===== src/rtl/instruction_fetch_queue.sv =====
// Fetch stage: owns the PC, reads a combinational instruction memory and queues {PC, instr} pairs for decode.
// Optional misaligned-redirect trap is enabled by defining IFETCH_MISALIGN_CHECK_EN.
module instruction_fetch_queue #(
    parameter int              XLEN         = 32,
    parameter logic [XLEN-1:0] RESET_VECTOR = '0,
    parameter int              DEPTH        = 4
) (
    input  logic                     clk,
    input  logic                     reset,
    input  logic                     redirect_valid,
    input  logic [XLEN-1:0]          redirect_pc,
    output logic                     imem_en,
    output logic [XLEN-1:0]          imem_addr,
    input  logic [XLEN-1:0]          imem_rdata,
    output logic                     out_valid,
    input  logic                     out_ready,
    output logic [XLEN-1:0]          out_pc,
    output logic [XLEN-1:0]          out_instr,
    output logic [$clog2(DEPTH):0]   count,
    output logic                     fault
);
    localparam int AW = $clog2(DEPTH);
    localparam int CW = AW + 1;

    logic [XLEN-1:0] r_fetch_pc;
    logic [XLEN-1:0] r_mem_pc    [DEPTH];
    logic [XLEN-1:0] r_mem_instr [DEPTH];
    logic [AW-1:0]   r_rd_ptr;
    logic [AW-1:0]   r_wr_ptr;
    logic [CW-1:0]   r_count;
    logic            r_halted;

    logic            w_push;
    logic            w_pop;
    logic [XLEN-1:0] w_redirect_pc;

`ifdef IFETCH_MISALIGN_CHECK_EN
    logic            w_misaligned;
    assign w_misaligned  = (redirect_pc[1:0] != 2'b00);
    assign w_redirect_pc = redirect_pc;
`else
    // Silently force word alignment when the trap is not built in.
    assign w_redirect_pc = redirect_pc & ~XLEN'(3);
`endif

    assign imem_en   = (r_count < CW'(DEPTH)) && !r_halted && !redirect_valid && !reset;
    assign imem_addr = r_fetch_pc;
    assign w_push    = imem_en;
    assign w_pop     = out_valid && out_ready && !redirect_valid;

    assign out_valid = (r_count != '0);
    assign out_pc    = r_mem_pc[r_rd_ptr];
    assign out_instr = r_mem_instr[r_rd_ptr];
    assign count     = r_count;
    assign fault     = r_halted;

    always_ff @(posedge clk) begin
        if (reset) begin
            r_fetch_pc <= RESET_VECTOR;
            r_rd_ptr   <= '0;
            r_wr_ptr   <= '0;
            r_count    <= '0;
            r_halted   <= 1'b0;
        end else if (redirect_valid) begin
            // Flush wins over any same-cycle pop; nothing is pushed.
            r_fetch_pc <= w_redirect_pc;
            r_rd_ptr   <= '0;
            r_wr_ptr   <= '0;
            r_count    <= '0;
`ifdef IFETCH_MISALIGN_CHECK_EN
            r_halted   <= w_misaligned;
`endif
        end else begin
            if (w_push) begin
                r_wr_ptr   <= r_wr_ptr + 1'b1;
                r_fetch_pc <= r_fetch_pc + XLEN'(4);
            end
            if (w_pop) begin
                r_rd_ptr <= r_rd_ptr + 1'b1;
            end
            case ({w_push, w_pop})
                2'b10:   r_count <= r_count + 1'b1;
                2'b01:   r_count <= r_count - 1'b1;
                default: r_count <= r_count;
            endcase
        end
    end

    // Queue storage carries no reset; validity is tracked by r_count alone.
    always_ff @(posedge clk) begin
        if (w_push) begin
            r_mem_pc[r_wr_ptr]    <= r_fetch_pc;
            r_mem_instr[r_wr_ptr] <= imem_rdata;
        end
    end

endmodule


===== config.mk =====
export PLATFORM = ihp-sg13g2
export DESIGN_NAME = instruction_fetch_queue
export DESIGN_NICKNAME = d
export VERILOG_FILES = /design/src/rtl/instruction_fetch_queue.sv
export SDC_FILE = /design/constraint.sdc
export NUM_CORES = 1
export LEC_CHECK = 0
export BUFFER_PORTS_ARGS = -buffer_cell sg13g2_buf_2
export CORE_AREA = 18 18 281 284
export CTS_CLUSTER_SIZE = 8
export DETAILED_ROUTE_END_ITERATION = 12
export DIE_AREA = 0 0 299 302
export SYNTH_ARGS = -nofsm -noshare
export SYNTH_HDL_FRONTEND = slang
export SYNTH_SLANG_ARGS = --single-unit

===== constraint.sdc =====
create_clock -name clk -period 1.1 [get_ports clk]
set_input_delay 0.055 -clock clk [delete_from_list [all_inputs] [get_ports clk]]
set_output_delay 0.055 -clock clk [all_outputs]
set_load 0.01 [all_outputs]

===== ihp-sg13g2_excerpts/config.mk =====
# Some lines of ihp-sg13g2/config.mk
# The design's config.mk overrides what is set with ?=.
export DONT_USE_CELLS += \
sg13g2_lgcp_1 \
sg13g2_sighold \
sg13g2_slgcp_1 \
sg13g2_dfrbp_2
export MIN_ROUTING_LAYER    ?= Metal2
export MAX_ROUTING_LAYER    ?= Metal5

===== ihp-sg13g2_excerpts/tech.lef =====
# Some lines of ihp-sg13g2/lef/sg13g2_tech.lef
LAYER Metal2
  TYPE ROUTING ;
  DIRECTION VERTICAL ;
  PITCH 0.48 ;
  WIDTH 0.20 ;
END Metal2
LAYER Metal3
  TYPE ROUTING ;
  DIRECTION HORIZONTAL ;
  PITCH 0.42 ;
  WIDTH 0.20 ;
END Metal3
LAYER Metal4
  TYPE ROUTING ;
  DIRECTION VERTICAL ;
  PITCH 0.48 ;
  WIDTH 0.20 ;
END Metal4
LAYER Metal5
  TYPE ROUTING ;
  DIRECTION HORIZONTAL ;
  PITCH 0.42 ;
  WIDTH 0.20 ;
END Metal5
# Some lines of ihp-sg13g2/lef/sg13g2_stdcell.lef
SITE CoreSite
  CLASS CORE ;
  SIZE 0.48 BY 3.78 ;
END CoreSite

===== ihp-sg13g2_excerpts/setRC.tcl =====
# Some lines of ihp-sg13g2/setRC.tcl
# Resistance in kohm and capacitance in pF, per um of wire. Final timing uses extracted values instead.
set_layer_rc -layer Metal2 -resistance 2.53519E-03 -capacitance 1.69121E-04
set_layer_rc -layer Metal3 -resistance 1.54329E-03 -capacitance 1.82832E-04
set_layer_rc -layer Metal4 -resistance 6.31424E-04 -capacitance 1.66454E-04
set_layer_rc -layer Metal5 -resistance 6.84051E-04 -capacitance 8.57431E-05
set_wire_rc -signal -resistance 2.07259E-03 -capacitance 1.73072E-04
set_wire_rc -clock -resistance 2.48603E-03 -capacitance 1.44812E-04

===== ihp-sg13g2_excerpts/cells.lib =====
/* An excerpt, not the whole library; the values are those that the flow read. It holds, for a
   selection of cell families, the type with the most total area after synthesis of run 1. It also
   covers part of the worst setup path after layout of run 1. Some of that path's arcs have their
   delay table, with only the index points near the path's slews and loads. Further tables are
   examples, with their first few index points only. Everything else is left out. */
/* ihp-sg13g2/lib/sg13g2_stdcell_typ_1p20V_25C.lib */
library (sg13g2_stdcell_typ_1p20V_25C) {
  delay_model : table_lookup;
  capacitive_load_unit (1,pf);
  leakage_power_unit : "1pW";
  time_unit : "1ns";
  voltage_unit : "1V";
  input_threshold_pct_fall : 50;
  input_threshold_pct_rise : 50;
  nom_temperature : 25;
  nom_voltage : 1.2;
  output_threshold_pct_fall : 50;
  output_threshold_pct_rise : 50;
  slew_lower_threshold_pct_fall : 20;
  slew_lower_threshold_pct_rise : 20;
  slew_upper_threshold_pct_fall : 80;
  slew_upper_threshold_pct_rise : 80;
  operating_conditions (sg13g2_stdcell_typ_1p20V_25C) {
    process : 1;
    temperature : 25;
    voltage : 1.2;
  }
  power_lut_template (POWER_7x7ds1) {
    variable_1 : input_transition_time;
    variable_2 : total_output_net_capacitance;
  }
  lu_table_template (TIMING_DELAY_7x7ds1) {
    variable_1 : input_net_transition;
    variable_2 : total_output_net_capacitance;
  }
  power_lut_template (passive_POWER_7x1ds1) {
    variable_1 : input_transition_time;
  }
  cell (sg13g2_a21oi_2) {
    area : 14.5152;
    pin (Y) {
      direction : "output";
      function : "!((A1*A2)+B1)";
      timing () {
        related_pin : "A1";
        timing_sense : negative_unate;
        timing_type : combinational;
        cell_fall (TIMING_DELAY_7x7ds1) {
          index_1 ("0.0966, 0.174");
          index_2 ("0.001, 0.0468");
          values ( \
            "0.0637239, 0.17566", \
            "0.0806653, 0.212489" \
          );
        }
      }
    }
    pin (A1) {
      direction : "input";
      capacitance : 0.00581304;
      rise_capacitance : 0.00575811;
      fall_capacitance : 0.00586796;
    }
    pin (A2) {
      direction : "input";
      capacitance : 0.00608028;
      rise_capacitance : 0.00617136;
      fall_capacitance : 0.0059892;
    }
    pin (B1) {
      direction : "input";
      capacitance : 0.00564011;
      rise_capacitance : 0.00578165;
      fall_capacitance : 0.00549856;
    }
  }
  cell (sg13g2_buf_1) {
    area : 7.2576;
    cell_leakage_power : 110.317;
    pin (X) {
      direction : "output";
      function : "A";
    }
    pin (A) {
      direction : "input";
      capacitance : 0.00226339;
      rise_capacitance : 0.00229273;
      fall_capacitance : 0.00223405;
    }
  }
  cell (sg13g2_buf_8) {
    area : 23.5872;
    pin (X) {
      direction : "output";
      function : "A";
      timing () {
        related_pin : "A";
        timing_sense : positive_unate;
        timing_type : combinational;
        cell_fall (TIMING_DELAY_7x7ds1) {
          index_1 ("0.0186, 0.0966");
          index_2 ("0.001, 0.1872");
          values ( \
            "0.0630408, 0.128584", \
            "0.100198, 0.166951" \
          );
        }
      }
    }
    pin (A) {
      direction : "input";
      capacitance : 0.00856578;
      rise_capacitance : 0.00870885;
      fall_capacitance : 0.00842272;
    }
  }
  cell (sg13g2_dfrbpq_1) {
    area : 48.9888;
    cell_leakage_power : 510.516;
    pin (Q) {
      direction : "output";
      function : "IQ";
    }
    pin (CLK) {
      direction : "input";
      capacitance : 0.00276968;
      rise_capacitance : 0.00296935;
      fall_capacitance : 0.00253673;
      internal_power () {
        rise_power (passive_POWER_7x1ds1) {
          index_1 ("0.0186, 0.0966, 0.174");
          values ( \
            "0.0110468, 0.0106605, 0.0106869" \
          );
        }
      }
    }
    pin (D) {
      direction : "input";
      capacitance : 0.00141962;
      rise_capacitance : 0.00140953;
      fall_capacitance : 0.00142972;
    }
    pin (RESET_B) {
      direction : "input";
      capacitance : 0.00508666;
      rise_capacitance : 0.00509659;
      fall_capacitance : 0.00507838;
    }
    ff (IQ,IQN) {
      clear : "RESET_B'";
      clocked_on : "CLK";
      next_state : "D";
    }
  }
  cell (sg13g2_dfrbpq_2) {
    area : 50.8032;
    pin (Q) {
      direction : "output";
      function : "IQ";
      timing () {
        related_pin : "CLK";
        timing_sense : non_unate;
        timing_type : rising_edge;
        cell_rise (TIMING_DELAY_7x7ds1) {
          index_1 ("0.0186, 0.0966");
          index_2 ("0.001, 0.0468, 0.078");
          values ( \
            "0.167479, 0.239245, 0.282804", \
            "0.205028, 0.276785, 0.320311" \
          );
        }
      }
    }
    pin (CLK) {
      direction : "input";
      capacitance : 0.00277906;
      rise_capacitance : 0.00297907;
      fall_capacitance : 0.00254571;
    }
    pin (D) {
      direction : "input";
      capacitance : 0.00142328;
      rise_capacitance : 0.00141333;
      fall_capacitance : 0.00143324;
    }
    pin (RESET_B) {
      direction : "input";
      capacitance : 0.00513072;
      rise_capacitance : 0.00514108;
      fall_capacitance : 0.00512209;
    }
    ff (IQ,IQN) {
      clear : "RESET_B'";
      clocked_on : "CLK";
      next_state : "D";
    }
  }
  cell (sg13g2_mux2_1) {
    area : 18.144;
    cell_leakage_power : 246.339;
    pin (X) {
      direction : "output";
      function : "(!S*A0)+(S*A1)";
      internal_power () {
        related_pin : "S";
        rise_power (POWER_7x7ds1) {
          index_1 ("0.0186, 0.0966, 0.174");
          index_2 ("0.001, 0.0234, 0.039");
          values ( \
            "0.00907677, 0.00945737, 0.00948487", \
            "0.00898543, 0.00934673, 0.00940513", \
            "0.00895423, 0.00924473, 0.00930633" \
          );
        }
      }
    }
    pin (A0) {
      direction : "input";
      capacitance : 0.00278055;
      rise_capacitance : 0.00282301;
      fall_capacitance : 0.00273808;
    }
    pin (A1) {
      direction : "input";
      capacitance : 0.00288461;
      rise_capacitance : 0.0029269;
      fall_capacitance : 0.00284232;
    }
    pin (S) {
      direction : "input";
      capacitance : 0.00505031;
      rise_capacitance : 0.00509659;
      fall_capacitance : 0.00500403;
    }
  }
  cell (sg13g2_nor4_2) {
    area : 21.7728;
    pin (Y) {
      direction : "output";
      function : "!(A+B+C+D)";
      timing () {
        related_pin : "D";
        timing_sense : negative_unate;
        timing_type : combinational;
        cell_rise (TIMING_DELAY_7x7ds1) {
          index_1 ("0.0186, 0.0966");
          index_2 ("0.001, 0.0468");
          values ( \
            "0.0622659, 0.339914", \
            "0.0865372, 0.365531" \
          );
        }
      }
    }
    pin (A) {
      direction : "input";
      capacitance : 0.00575888;
      rise_capacitance : 0.00569235;
      fall_capacitance : 0.0058254;
    }
    pin (B) {
      direction : "input";
      capacitance : 0.00571716;
      rise_capacitance : 0.00569981;
      fall_capacitance : 0.0057345;
    }
    pin (C) {
      direction : "input";
      capacitance : 0.00567206;
      rise_capacitance : 0.00570015;
      fall_capacitance : 0.00564397;
    }
    pin (D) {
      direction : "input";
      capacitance : 0.00553397;
      rise_capacitance : 0.00571868;
      fall_capacitance : 0.00534926;
    }
  }
  cell (sg13g2_o21ai_1) {
    area : 9.072;
    cell_leakage_power : 126.64;
    pin (Y) {
      direction : "output";
      function : "!((A1+A2)*B1)";
    }
    pin (A1) {
      direction : "input";
      capacitance : 0.00337155;
      rise_capacitance : 0.00346418;
      fall_capacitance : 0.00327892;
    }
    pin (A2) {
      direction : "input";
      capacitance : 0.0033406;
      rise_capacitance : 0.00352754;
      fall_capacitance : 0.00315366;
    }
    pin (B1) {
      direction : "input";
      capacitance : 0.00320963;
      rise_capacitance : 0.00329962;
      fall_capacitance : 0.00311964;
    }
  }
  cell (sg13g2_or4_1) {
    area : 14.5152;
    pin (X) {
      direction : "output";
      function : "(A+B+C+D)";
      timing () {
        related_pin : "B";
        timing_sense : positive_unate;
        timing_type : combinational;
        cell_fall (TIMING_DELAY_7x7ds1) {
          index_1 ("0.0186, 0.0966");
          index_2 ("0.001, 0.0234");
          values ( \
            "0.181325, 0.268258", \
            "0.207851, 0.294941" \
          );
        }
      }
    }
    pin (A) {
      direction : "input";
      capacitance : 0.00258785;
      rise_capacitance : 0.00260102;
      fall_capacitance : 0.00257468;
    }
    pin (B) {
      direction : "input";
      capacitance : 0.00249715;
      rise_capacitance : 0.00253225;
      fall_capacitance : 0.00246206;
    }
    pin (C) {
      direction : "input";
      capacitance : 0.00246439;
      rise_capacitance : 0.00251537;
      fall_capacitance : 0.00241342;
    }
    pin (D) {
      direction : "input";
      capacitance : 0.00238229;
      rise_capacitance : 0.00248657;
      fall_capacitance : 0.00227801;
    }
  }
  cell (sg13g2_xnor2_1) {
    area : 14.5152;
    pin (Y) {
      direction : "output";
      function : "!(A^B)";
      timing () {
        related_pin : "A";
        timing_sense : non_unate;
        timing_type : combinational;
        cell_rise (TIMING_DELAY_7x7ds1) {
          index_1 ("0.0186, 0.0966, 0.174");
          index_2 ("0.001, 0.0234");
          values ( \
            "0.0543961, 0.186415", \
            "0.0819378, 0.218583", \
            "0.0990472, 0.246367" \
          );
        }
      }
    }
    pin (A) {
      direction : "input";
      capacitance : 0.00562179;
      rise_capacitance : 0.00565498;
      fall_capacitance : 0.0055886;
    }
    pin (B) {
      direction : "input";
      capacitance : 0.00508831;
      rise_capacitance : 0.00510961;
      fall_capacitance : 0.00506701;
    }
  }
}

### After elaboration in Yosys (flattened, before gate mapping)

Memory sizes are Yosys's and may differ from the RTL's. A register that Yosys moved wholly into a read port is not among the register bits.
Index checks and enable logic that the tools add are counted.

* word-level logic and storage cells: 34
* bits in writable memories: 256
* output and inout port bits: 102
* memories: 2
* bits in registers: 39
* bits of input ports: 68

Memories
* r_mem_instr: depth 4, width 32, read ports 1, clocked after Yosys merged registers in 1, write ports 1, RTL line 27 `logic [XLEN-1:0] r_mem_instr [DEPTH];`
* r_mem_pc: depth 4, width 32, read ports 1, clocked after Yosys merged registers in 1, write ports 1, RTL line 26 `logic [XLEN-1:0] r_mem_pc [DEPTH];`

* multiplexer cells: 9
* add/subtract/negate cells: 5
* reductions and logical operators: 10
* eq/ne operators: 2
* $lt $le $gt $ge: 1

Operator list (count)
* $mux 32: 2
* $add 32x3->32 const B: 1
* $mux 2: 4
* $pmux 3 s2: 1
* $add 2x1->2 const B: 2
* $logic_and 1x1->1: 4
* $reduce_bool 2->1: 2
* $add 3x1->3 const B: 1
* $lt 3x3->1 const B: 1
* $reduce_bool 3->1: 1
* $sub 3x1->3 const B: 1
* $eq 2x1->1 const B: 1
* $eq 2x2->1 const B: 1
* $logic_not 1->1: 2
* $mux 1: 2
* $reduce_or 2->1: 1

### Longest topological paths before layout

Gate-level depths: netlist of run 1.

* depth in word-level cells: 5
* mapped depth: 10
* depth with buffers taken out: 5

### Worst setup path after synthesis of run 1

Ideal clock, no wire load.

* path type: reg2reg
* start point: register r_fetch_pc[14], in the netlist imem_addr[14]
* end point: register r_fetch_pc[30], in the netlist imem_addr[30]
* arrival time: 1.133 ns
* cell stages (with the launch flop): 8
* slack: -0.162 ns
* setup time: 0.128 ns
* data required time: 0.972 ns
* clock period less this slack: 1.262 ns
* path through: dfrbpq_1 buf_4 nand4_1 or4_1 buf_4 nor4_1 xnor2_1 a21oi_1

* word-level cells in the longest chain between the ends: 3

RTL lines
* from (decl): RTL line 25 `logic [XLEN-1:0] r_fetch_pc;`
* from (signal assigned): RTL line 66 `r_fetch_pc <= w_redirect_pc;`
* from (signal assigned): RTL line 76 `r_fetch_pc <= r_fetch_pc + XLEN'(4);`
* $add 32x3->32: RTL line 76
* $mux 32: RTL line 74 `if (w_push) begin`
* $mux 32: RTL line 64 `end else if (redirect_valid) begin`

No other way between the ends. The select of a mux whose other input is x is not followed.
A chain may end at the register's enable or synchronous reset.

### Final worst setup path of run 1

* start point: register r_fetch_pc[21], in the netlist imem_addr[21]
* end point: register r_fetch_pc[26], in the netlist imem_addr[26]

The elaborated chain is that of the path after synthesis.

### Use of the excerpt's cells after synthesis of run 1

Instances and area
* dfrbpq_1: count 287, area of all instances 14059.8 um2
* mux2_1: count 242, area of all instances 4390.8 um2
* buf_1: count 49, area of all instances 355.6 um2
* o21ai_1: count 31, area of all instances 281.2 um2
* xnor2_1: count 12, area of all instances 174.2 um2
* buf_8: count 3, area of all instances 70.8 um2
* nor4_2: count 2, area of all instances 43.5 um2
* or4_1: count 1, area of all instances 14.5 um2
* other types (26): count 295, area of all instances 4572.3 um2
* total: count 922, area of all instances 23962.8 um2

### Worst setup path after layout of run 1, arc by arc

Loads are pin plus wire capacitance. Wire resistance can move a delay away from a plain table lookup.

* path type: reg2reg
* launch clock arrival: 0.3121 ns

Arc by arc
* dfrbpq_2: pins CLK->Q, transitions rise->rise, input wire delay 0.0000 ns, slew at the input 0.0251 ns, output load 0.0112 pF, cell delay 0.1866 ns
* nand4_1: pins D->Y, transitions rise->fall, input wire delay 0.0002 ns, slew at the input 0.0369 ns, output load 0.0038 pF, cell delay 0.1116 ns
* buf_2: pins A->X, transitions fall->fall, input wire delay 0.0000 ns, slew at the input 0.0839 ns, output load 0.0088 pF, cell delay 0.1020 ns
* or4_1: pins B->X, transitions fall->fall, input wire delay 0.0001 ns, slew at the input 0.0283 ns, output load 0.0127 pF, cell delay 0.2300 ns
* buf_8: pins A->X, transitions fall->fall, input wire delay 0.0002 ns, slew at the input 0.0732 ns, output load 0.0439 pF, cell delay 0.1040 ns
* nor4_2: pins D->Y, transitions fall->rise, input wire delay 0.0006 ns, slew at the input 0.0324 ns, output load 0.0067 pF, cell delay 0.1014 ns
* xnor2_1: pins A->Y, transitions rise->rise, input wire delay 0.0000 ns, slew at the input 0.1172 ns, output load 0.0141 pF, cell delay 0.1680 ns
* a21oi_2: pins A1->Y, transitions rise->fall, input wire delay 0.0003 ns, slew at the input 0.1471 ns, output load 0.0079 pF, cell delay 0.0937 ns

* arrival time: 1.4109 ns
* data required time: 1.2828 ns
* slack: -0.1281 ns

==> reports/metrics.csv, run 1 <==
stage,metric,value,unit
run_status,status,"complete, but fails checks",
run_status,failing checks,setup timing,
placement,IO buf count,162,
routing,Via density,5.374,
floorplan,Die Wd,299,um
critical_path,CP startpoint kind,flip-flop,
critical_path,Crit Path Class,flip-flop to flip-flop,
synth,Post-Synthesis Cells,922,
synth,Synth warnings,1,
critical_path,crit path DAT,1.41,ns
synth,top_reg_cell synth,dfrbpq_1,
cts,worst skew pair latency,0.31,ns
critical_path,flop-to-flop setup slack,-0.13,ns
synth,count of cell types in the netlist,34,
timing,final worst-path cycle share,111.6,%
run,max_cap viols,0,
timing,Max Slew Vio Count,0,
floorplan,Tap Count,0,
critical_path,reg2reg end,imem_addr[26]$_SDFFE_PP0P_,
timing,max-fanout violation count,0,
synth,share of the synthesized area in the top cell type,58.67,%
floorplan,core area,0.06947,mm^2
critical_path,RR Startpoint,imem_addr[21]$_SDFFE_PP0P_,
timing,post-route setup TNS,-16.89,ns
routing,DR iter-0 viols,323,
layout,final net count,1683,
critical_path,"Data required, critical path",1.28,ns
routing,post-route ant nets,0,
hold_path,hold path startpoint,out_ready,
cts,cts bufs inserted,45,
routing,Residual DRC,0,
global_routing,vias in the first global route,9621,
cts,CTS tree,built,
placement,RePlAce Congestion,0.5036,
timing,RSZ-0062 raised after global routing,yes,
hold_path,Hold Path Stages,4,
routing,via count,8695,
cts,clk slew on worst S/H paths,0.03,ns
synth,mapped cell area,0.02396,mm^2
hold_path,Hold WC Path Type,input pin to flip-flop,
synth,"top cells by area, synth","dfrbpq_1 59%, mux2_1 18%, mux4_1 9.9%",
cts,root cell of the clock tree,buf_8,
global_routing,grt ovf,0,
floorplan,Die H,302,um
critical_path,CP Max Fanout,6,
critical_path,crit path capture type,flip-flop,
timing,Final setup violation count,322,
floorplan,initial cell density of the core,34.49,%
cts,clk buf depth,3,
placement,DPL Wire Length,36.10,mm
synth,syn_area_per_cell,25.99,um^2
synth,"Seq/Total Area, Yosys",58.67,%
routing,Pre-antenna DRT Iters,4,
layout,fraction of layout cells with a size suffix above 1,24.54,%
synth,"area leader, netlist",dfrbpq_1,
timing,final hold vios,0,
power_and_ir_drop,power per cell area,831.8,mW/mm^2
hold_path,WHS Endpoint,count[0]$_SDFFE_PP0P_,
timing,min Tclk post-route,1.228,ns
global_routing,first-pass GRT wire length,71.52,mm
timing,actual slew at the worst max-slew pin,0.2365,ns
timing,final setup margin,-0.1281,ns
floorplan,num rows,70,
placement,post-place setup slack,-0.1395,ns
global_routing,GRT Total Usage,6.906,%
routing,WL final,49.05,mm
routing,Metal3 WL post-DR,21.80,mm
routing,Metal2 WL,26.16,mm
layout,n_diodes,0,
global_routing,largest net degree at the start of global routing,9,
routing,DR WL Metal4,1.087,mm
routing,WL/cell,30.32,um
cts,H-tree level count,3,
layout,synthesis-to-finish area growth,43.05,%
timing,Slew HR,90.57,%
synth,"count leader, synth",dfrbpq_1,
placement,Placed Instances,1443,
power_and_ir_drop,Pwr Total,28.51,mW
floorplan,IO Pins,170,
layout,fin cells,1618,
timing,fmax,814.2,MHz
cts,clock sink count,287,
floorplan,die footprint,0.09030,mm^2
global_routing,initial antenna violation count,0,
power_and_ir_drop,maximum vdd drop,8.686,mV
synth,Synth top cells by count,"287 x dfrbpq_1, 242 x mux2_1, 62 x mux4_1, 49 x buf_1, 38 x buf_2",
critical_path,R2R cell count,7,
timing,Clock Skew,0.01021,ns
power_and_ir_drop,Leakage Power,2505,nW
synth,Yosys reg bits,287,
[flip-flops by register name, indices dropped and copies added, names as in the netlist, named ones only]
| register | flops |
|---|---|
| r_wr_ptr | 2 |
| count | 3 |
| imem_addr | 30 |
| r_rd_ptr | 2 |
| r_mem_pc | 120 |
| r_mem_instr | 128 |
[power by group]
part | internal [mW] | switching (mW)
sequential | 16.1 | 0.515
combinational | 1.80 | 1.10
clock | 5.87 | 3.12
[metrics by stage]
step | hold slack (ns) | util (%) | area, um^2
2_1_floorplan | 0.1641 | - | 26390
3_3_place_gp | 0.2395 | 41.43 | 28780
3_5_place_dp | 0.2419 | 41.43 | 28780
4_1_cts | 0.001784 | 47.33 | 32880
5_1_grt | 0.02386 | 49.34 | 34280
6_report | 0.04997 | 49.34 | 34280
[logic make-up (layout without fill, tap and decap cells)]
group                  Yosys count  count (layout)  share of synthesized area, %
multiplexers                   304             304                         28.18
flip-flops                     287             287                         58.67
AND/OR/NAND/NOR                139             139                         5.429
buffers and inverters          111             517                         4.081
AO/OA/AOI/OAI                   57              57                         2.241
XOR/XNOR                        22              22                         1.333
other                            2             292                       0.06057
[worst max-delay path: stages (launching register included)]
cell and delay [ns]:
dfrbpq_2 0.19, nand4_1 0.11, buf_2 0.10, or4_1 0.23, buf_8 0.10, nor4_2 0.10
xnor2_1 0.17, a21oi_2 0.09
[metal layers]
metal   track usage [%]  part of all wire, %
Metal5                0                    0
Metal4          0.05754                  2.2
Metal3            11.40                   44
Metal2            16.72                   53
[worst max-delay path by stage]
stage | end | slack, ns | from
6_report | imem_addr[26]$_SDFFE_PP0P_ | -0.13 | imem_addr[21]$_SDFFE_PP0P_
5_1_grt | out_pc[4] | -0.19 | flip-flop
4_1_cts | out_pc[13] | -0.16 | flip-flop
3_5_place_dp | imem_addr[23]$_SDFFE_PP0P_ | -0.14 | imem_addr[9]$_SDFFE_PP0P_
3_3_place_gp | r_mem_instr[0][26]$_DFFE_PP_ | -0.12 | count[2]$_SDFFE_PP0P_
2_1_floorplan | imem_addr[27]$_SDFFE_PP0P_ | -0.10 | imem_addr[23]$_SDFFE_PP0P_
[timing repair]
| item | CTS | global route |
|---|---|---|
| pin swaps | 26 | 26 |
| resized for setup | 87 | 114 |
| endpoints found under the hold margin | 157 | 1 |
| setup buffers | 26 | 45 |
| endpoints found under the setup margin | 308 | 323 |
| hold buffers | 61 | 1 |
[cell usage in the layout (no fill, tap or decap), drive strengths merged, types with 4 or more instances in the layout]
cell type and count:
inv 12, xor2 10, nor4 17, nand2 27, nand2b 5, buf 443
dfrbpq 287, mux4 62, nor2b 7, o21ai 31, tiehi 287, nand3b 4
mux2 242, or2 6, nand3 12, or3 5, nor2 24, nor3 14
xnor2 12, a21oi 22, dlygate4sd3 62, tielo 5, nand4 10
[cell type report]
cell class,instances,area (um^2)
Clock buffer,49,2027
Clock inverter,1,5.443
Fill cell,3711,35190
Inverter,11,67.13
Multi-Input combinational cell,522,9186
Sequential cell,287,14090
Tie cell,292,2119
Timing Repair Buffer,456,6788
Note: power is estimated with default switching activity, not from simulation.
==> run 2, diff against run 1 <==
==> constraint.sdc (replaced) <==
create_clock -name clk -period 1.1 [get_ports clk]
set_input_delay 0.22 -clock clk [delete_from_list [all_inputs] [get_ports clk]]
set_output_delay 0.22 -clock clk [all_outputs]
set_load 0.01 [all_outputs]
==> run 2 against run 1 <==
Effect of this change: register-to-register slack worse by 0.04 ns; clock power is 0.4% higher; combinational power about the same; setup slack got worse by 0.12 ns; critical endpoint is now out_instr[11]; highest routed layer unchanged; the flow still finishes with violations (setup timing); cell area fell by 1.8%; sequential power about the same.
==> reports/metrics.csv, run 2 (synthesized netlist as in run 1, its figures left out) <==
stage,metric,value,unit,change
hold_path,hold path startpoint,redirect_pc[15],,
routing,DR iter-0 viols,388,,+20%
layout,number of flip-flops in the largest register,128,,unchanged
placement,RePlAce Congestion,0.5206,,+3.4%
layout,area of the multi-input gates,0.009208,mm^2,+0.24%
timing,Final setup violation count,301,,-6.5%
layout,fraction of layout cells with a size suffix above 1,26.74,%,+2.2 points
layout,register area,0.01409,mm^2,about the same
timing,fmax,741.9,MHz,-8.9%
timing,actual slew at the worst max-slew pin,0.1935,ns,-0.04297 ns
run,max_cap viols,0,,unchanged
run_status,failing checks,setup timing,,
placement,Placed Instances,1458,,+1.0%
layout,final net count,1613,,-4.2%
timing,final worst-path cycle share,122.5,%,+11 points
cts,clk slew on worst S/H paths,0.03,ns,about the same
power_and_ir_drop,Leakage Power,2544,nW,+1.6%
timing,Max Slew Vio Count,0,,unchanged
floorplan,core area,0.06947,mm^2,unchanged
cts,worst skew pair latency,0.31,ns,about the same
layout,Post-Layout Inst Area,0.03365,mm^2,-1.8%
critical_path,Crit Path Class,flip-flop to output port,,
global_routing,GRT Total Usage,7.025,%,+0.12 points
critical_path,RR Startpoint,count[2]$_SDFFE_PP0P_,,
routing,WL/cell,31.63,um,+4.3%
global_routing,initial antenna violation count,0,,unchanged
critical_path,CP startpoint kind,flip-flop,,
routing,Pre-antenna DRT Iters,4,,unchanged
cts,CTS tree,built,,
power_and_ir_drop,Pwr Total,28.52,mW,about the same
routing,via count,8592,,-1.2%
critical_path,"Data required, critical path",0.88,ns,-0.40 ns
timing,RSZ-0062 raised after global routing,yes,,
power_and_ir_drop,power per cell area,847.6,mW/mm^2,+1.9%
floorplan,IO Pins,170,,unchanged
placement,IO buf count,162,,unchanged
cts,clk buf depth,3,,unchanged
global_routing,vias in the first global route,9611,,-0.10%
routing,WL final,48.97,mm,-0.17%
routing,Via density,5.550,,+3.3%
cts,clock sink count,287,,unchanged
layout,fin cells,1548,,-4.3%
floorplan,Tap Count,0,,unchanged
timing,Clock Skew,0.008613,ns,-0.001594 ns
global_routing,largest net degree at the start of global routing,9,,unchanged
timing,min Tclk post-route,1.348,ns,+0.1198 ns
cts,Hold Buf Count CTS,0,,-100%
floorplan,num rows,70,,unchanged
timing,Slew HR,92.28,%,+1.7 points
routing,Residual DRC,0,,unchanged
critical_path,crit path DAT,1.13,ns,-0.28 ns
layout,n_diodes,0,,unchanged
power_and_ir_drop,maximum vdd drop,14.32,mV,+65%
floorplan,die footprint,0.09030,mm^2,unchanged
cts,cts bufs inserted,45,,unchanged
timing,final setup margin,-0.2479,ns,-0.1198 ns
floorplan,Die Wd,299,um,unchanged
layout,"most common cell after layout, fill and taps aside",tiehi,,
floorplan,Die H,302,um,unchanged
global_routing,grt ovf,0,,unchanged
cts,root cell of the clock tree,buf_8,,
placement,DPL Wire Length,36.40,mm,+0.82%
hold_path,Hold WC Path Type,input pin to flip-flop,,
layout,highest-count cells in the layout ignoring fill and taps,"287 x tiehi, 271 x dfrbpq_1, 242 x mux2_1",,
critical_path,CP Max Fanout,7,,+1
layout,synthesis-to-finish area growth,40.44,%,
timing,final hold vios,0,,unchanged
timing,max-fanout violation count,0,,unchanged
global_routing,first-pass GRT wire length,72.88,mm,+1.9%
timing,post-route setup TNS,-26.01,ns,-9.118 ns
cts,H-tree level count,3,,unchanged
floorplan,initial cell density of the core,34.49,%,unchanged
critical_path,crit path capture type,output port,,
routing,post-route ant nets,0,,unchanged
placement,DP Area,0.02907,mm^2,+0.99%
layout,Biggest register,r_mem_instr,,
run_status,status,"complete, but fails checks",,
layout,Fill cells,3735,,+0.65%
[run 2: final cells by class]
type,instances,share of cell area (%)
flip-flops and latches,287,41.86
clock inverters,1,0.01617
inverters,11,0.2210
repair buffers,386,18.22
tie cells,292,6.297
multi-input cells,522,27.36
clock buffers,49,6.022
[run 2: through the flow]
step	setup WS, ns	util (%)	hold WS (ns)
after floorplan	-0.1300	-	0.2618
after global placement	-0.2034	41.84	0.2731
after detailed placement	-0.2144	41.84	0.2789
after CTS	-0.2877	47.65	0.07114
after global routing	-0.3339	48.44	0.07279
final	-0.2479	48.44	0.09316
[run 2: where the power goes]
group	total, mW	internal, mW	switching [mW]
Combinational	2.87	1.75	1.12
Clock	9.03	5.87	3.16
Sequential	16.6	16.1	0.525
Total	28.5	23.7	4.81
[run 2: routing by layer]
metal   vias up  routed length [um]  global-route usage (%)  part of all wire, %
Metal5        -                   0                       0                    0
Metal4        0                 673                 0.06234                  1.4
Metal3       88               22430                   11.66                   46
Metal2     3885               25860                   16.92                   53
Metal1     4619                   -                       -                    -
[run 2: critical path: stages, from the launching register on]
cell and delay, ns:
dfrbpq_2 0.24, buf_16 0.12, buf_16 0.08, mux4_1 0.26, buf_2 0.12
[run 2: repair_timing]
action	4_1_cts	5_1_grt
endpoints found under the setup margin	322	347
setup buffers	29	14
endpoints found under the hold margin	0	0
gates resized for setup	154	63
pin swaps	33	22
[run 2: final timing paths]
| path | cells after the start | end | slack (ns) |
|---|---|---|---|
| worst max-delay path | 4 | out_instr[11] | -0.25 |
| worst min register to register | 2 | r_mem_pc[1][30]$_DFFE_PP_ | 0.29 |
| worst max register to register | 8 | imem_addr[17]$_SDFFE_PP0P_ | -0.17 |
| worst min-delay path | 3 | imem_addr[15]$_SDFFE_PP0P_ | 0.09 |
==> run 3, diff against run 2 <==
--- a/config.mk
+++ b/config.mk
@@ -7,9 +7,10 @@
 export LEC_CHECK = 0
 export BUFFER_PORTS_ARGS = -buffer_cell sg13g2_buf_2
 export CORE_AREA = 18 18 281 284
-export CTS_CLUSTER_SIZE = 8
+export CTS_CLUSTER_SIZE = 6
 export DETAILED_ROUTE_END_ITERATION = 12
 export DIE_AREA = 0 0 299 302
+export REMOVE_ABC_BUFFERS = 1
 export SYNTH_ARGS = -nofsm -noshare
 export SYNTH_HDL_FRONTEND = slang
 export SYNTH_SLANG_ARGS = --single-unit
==> run 3 against run 2 <==
Effect of this change: the flow still finishes with violations (setup timing); register-to-register slack hardly changed; clock skew is 0.0015 ns higher; critical path depth stayed put; utilization is 0.56 points higher; flip-flop and latch count stayed put; die area stayed put; setup slack better by 0.016 ns; cell area is 1.2% higher; highest routed layer unchanged.
==> reports/metrics.csv, run 3 (synthesized netlist as in run 1, its figures left out) <==
stage,metric,value,unit,change
run_status,status,"complete, but fails checks",,
run_status,failing checks,setup timing,,
placement,Placed Instances,1454,,-0.27%
floorplan,Die Wd,299,um,unchanged
floorplan,core area,0.06947,mm^2,unchanged
critical_path,CP peak stage delay,0.27,ns,about the same
routing,DR iter-0 viols,371,,-4.4%
routing,post-route ant nets,0,,unchanged
timing,actual slew at the worst max-slew pin,0.2001,ns,+0.006564 ns
routing,Residual DRC,0,,unchanged
routing,Pre-antenna DRT Iters,5,,+1
critical_path,crit path DAT,1.11,ns,-0.02 ns
timing,RSZ-0062 raised after global routing,yes,,
layout,n_diodes,0,,unchanged
routing,Via density,5.551,,about the same
critical_path,"Buf+Inv Stages, Crit Path",3,,unchanged
placement,IO buf count,162,,unchanged
hold_path,hold path startpoint,redirect_pc[20],,
timing,max-fanout violation count,0,,unchanged
cts,Hold Buf Count CTS,0,,unchanged
floorplan,die footprint,0.09030,mm^2,unchanged
critical_path,slowest CP cell,mux4_1,,
critical_path,crit path cell chain,"buf_8, buf_16, mux4_1, buf_2",,
timing,Final setup violation count,290,,-3.7%
timing,min Tclk post-route,1.332,ns,-0.01628 ns
global_routing,initial antenna violation count,0,,unchanged
cts,worst skew pair latency,0.33,ns,+0.02 ns
cts,cts bufs inserted,57,,+27%
floorplan,IO Pins,170,,unchanged
global_routing,GRT Total Usage,6.983,%,-0.042 points
critical_path,CP Max Fanout,7,,unchanged
cts,root cell of the clock tree,buf_8,,
placement,DP Area,0.02899,mm^2,-0.27%
hold_path,Hold WC Path Type,input pin to flip-flop,,
layout,synthesis-to-finish area growth,42.07,%,
routing,WL final,49.21,mm,+0.49%
timing,final worst-path cycle share,121.1,%,-1.5 points
layout,Biggest register,r_mem_instr,,
layout,fraction of layout cells with a size suffix above 1,27.57,%,+0.83 points
timing,final setup margin,-0.2316,ns,+0.01627 ns
global_routing,first-pass GRT wire length,72.25,mm,-0.86%
layout,highest-count cells in the layout ignoring fill and taps,"287 x tiehi, 278 x dfrbpq_1, 242 x mux2_1",,
critical_path,RR Startpoint,imem_addr[23]$_SDFFE_PP0P_,,
power_and_ir_drop,maximum vdd drop,9.641,mV,-33%
routing,via count,8576,,-0.19%
run,max_cap viols,0,,unchanged
timing,Max Slew Vio Count,0,,unchanged
layout,number of flip-flops in the largest register,128,,unchanged
critical_path,CP startpoint kind,flip-flop,,
layout,fin cells,1545,,-0.19%
global_routing,largest net degree at the start of global routing,9,,unchanged
timing,Clock Skew,0.01016,ns,+0.001548 ns
global_routing,grt ovf,0,,unchanged
floorplan,num rows,70,,unchanged
cts,H-tree level count,3,,unchanged
layout,final net count,1614,,+0.062%
power_and_ir_drop,Pwr Total,29.71,mW,+4.2%
critical_path,"Data required, critical path",0.88,ns,about the same
placement,DPL Wire Length,36.14,mm,-0.71%
floorplan,Tap Count,0,,unchanged
layout,Post-Layout Inst Area,0.03404,mm^2,+1.2%
critical_path,crit path capture type,output port,,
power_and_ir_drop,Leakage Power,2528,nW,-0.62%
timing,fmax,751.0,MHz,+1.2%
timing,final hold vios,0,,unchanged
timing,post-route setup TNS,-18.56,ns,+7.457 ns
cts,clock sink count,287,,unchanged
placement,RePlAce Congestion,0.5326,,+2.3%
timing,Slew HR,92.02,%,-0.26 points
routing,WL/cell,31.85,um,+0.69%
cts,clk slew on worst S/H paths,0.02,ns,about the same
cts,clk buf depth,3,,unchanged
floorplan,Die H,302,um,unchanged
critical_path,Crit Path Class,flip-flop to output port,,
layout,"most common cell after layout, fill and taps aside",tiehi,,
critical_path,CP top delay family,buffers and inverters,,
global_routing,vias in the first global route,9629,,+0.19%
layout,Util after Layout,49.00,%,+0.56 points
cts,CTS tree,built,,
floorplan,initial cell density of the core,34.49,%,unchanged
power_and_ir_drop,power per cell area,872.7,mW/mm^2,+3.0%
## run 3: cell count changes in the layout (fill, tap and decap cells not counted), moves of 2 or more
cell      before  now
buf_16        97  106
buf_2        189  194
buf_1         84   58
nor2b_2        2    0
buf_4         11   16
buf_8         54   58
dfrbpq_2      16    9
nor2b_1        5    7
dfrbpq_1     271  278
## run 3: report_power, final
part	internal (mW)	switching [mW]	total [mW]
clock	6.90	3.34	10.2
sequential	16.1	0.523	16.6
combinational	1.74	1.10	2.84
## run 3: what timing repair did
item,CTS,global route
pin swaps,48,37
setup buffers,28,15
gates resized for setup,140,104
setup endpoints to repair,344,348
## run 3: worst paths after layout
check,depth (start not counted),slack (ns),to
max,4,-0.23,out_pc[3]
min,3,0.08,imem_addr[20]$_SDFFE_PP0P_
max reg2reg,8,-0.17,imem_addr[29]$_SDFFE_PP0P_
min reg2reg,2,0.28,r_mem_pc[3][7]$_DFFE_PP_
## run 3: layout make-up
type | count | area [um^2]
fillers | 3684 | 35430
flip-flops and latches | 287 | 14080
multi-input cells | 522 | 9192
repair buffers | 375 | 6200
clock buffers | 57 | 2390
tie cells | 292 | 2119
inverters | 11 | 61.69
clock inverters | 1 | 5.443
## run 3: per-layer routing
| layer | up-vias | track usage (%) | wire length [um] |
|---|---|---|---|
| Metal1 | 4611 | - | - |
| Metal2 | 3861 | 16.30 | 25610 |
| Metal3 | 104 | 12.01 | 22890 |
| Metal5 | - | 0 | 0 |
| Metal4 | 0 | 0.04795 | 703 |
## run 3: per-stage QoR
stage          setup WS [ns]  hold WS, ns
6_report             -0.2316      0.08100
5_1_grt              -0.3344      0.03142
4_1_cts              -0.2905      0.04208
3_5_place_dp         -0.2562       0.2790
3_3_place_gp         -0.2443       0.2714
2_1_floorplan         -2.974       0.2622
## run 3: worst reg2reg max path, stage by stage (launching register included)
cell,delay (ns)
dfrbpq_1,0.18
nand4_1,0.13
buf_2,0.11
or4_1,0.21
buf_8,0.10
buf_1,0.08
nor4_2,0.13
xnor2_1,0.14
o21ai_1,0.07
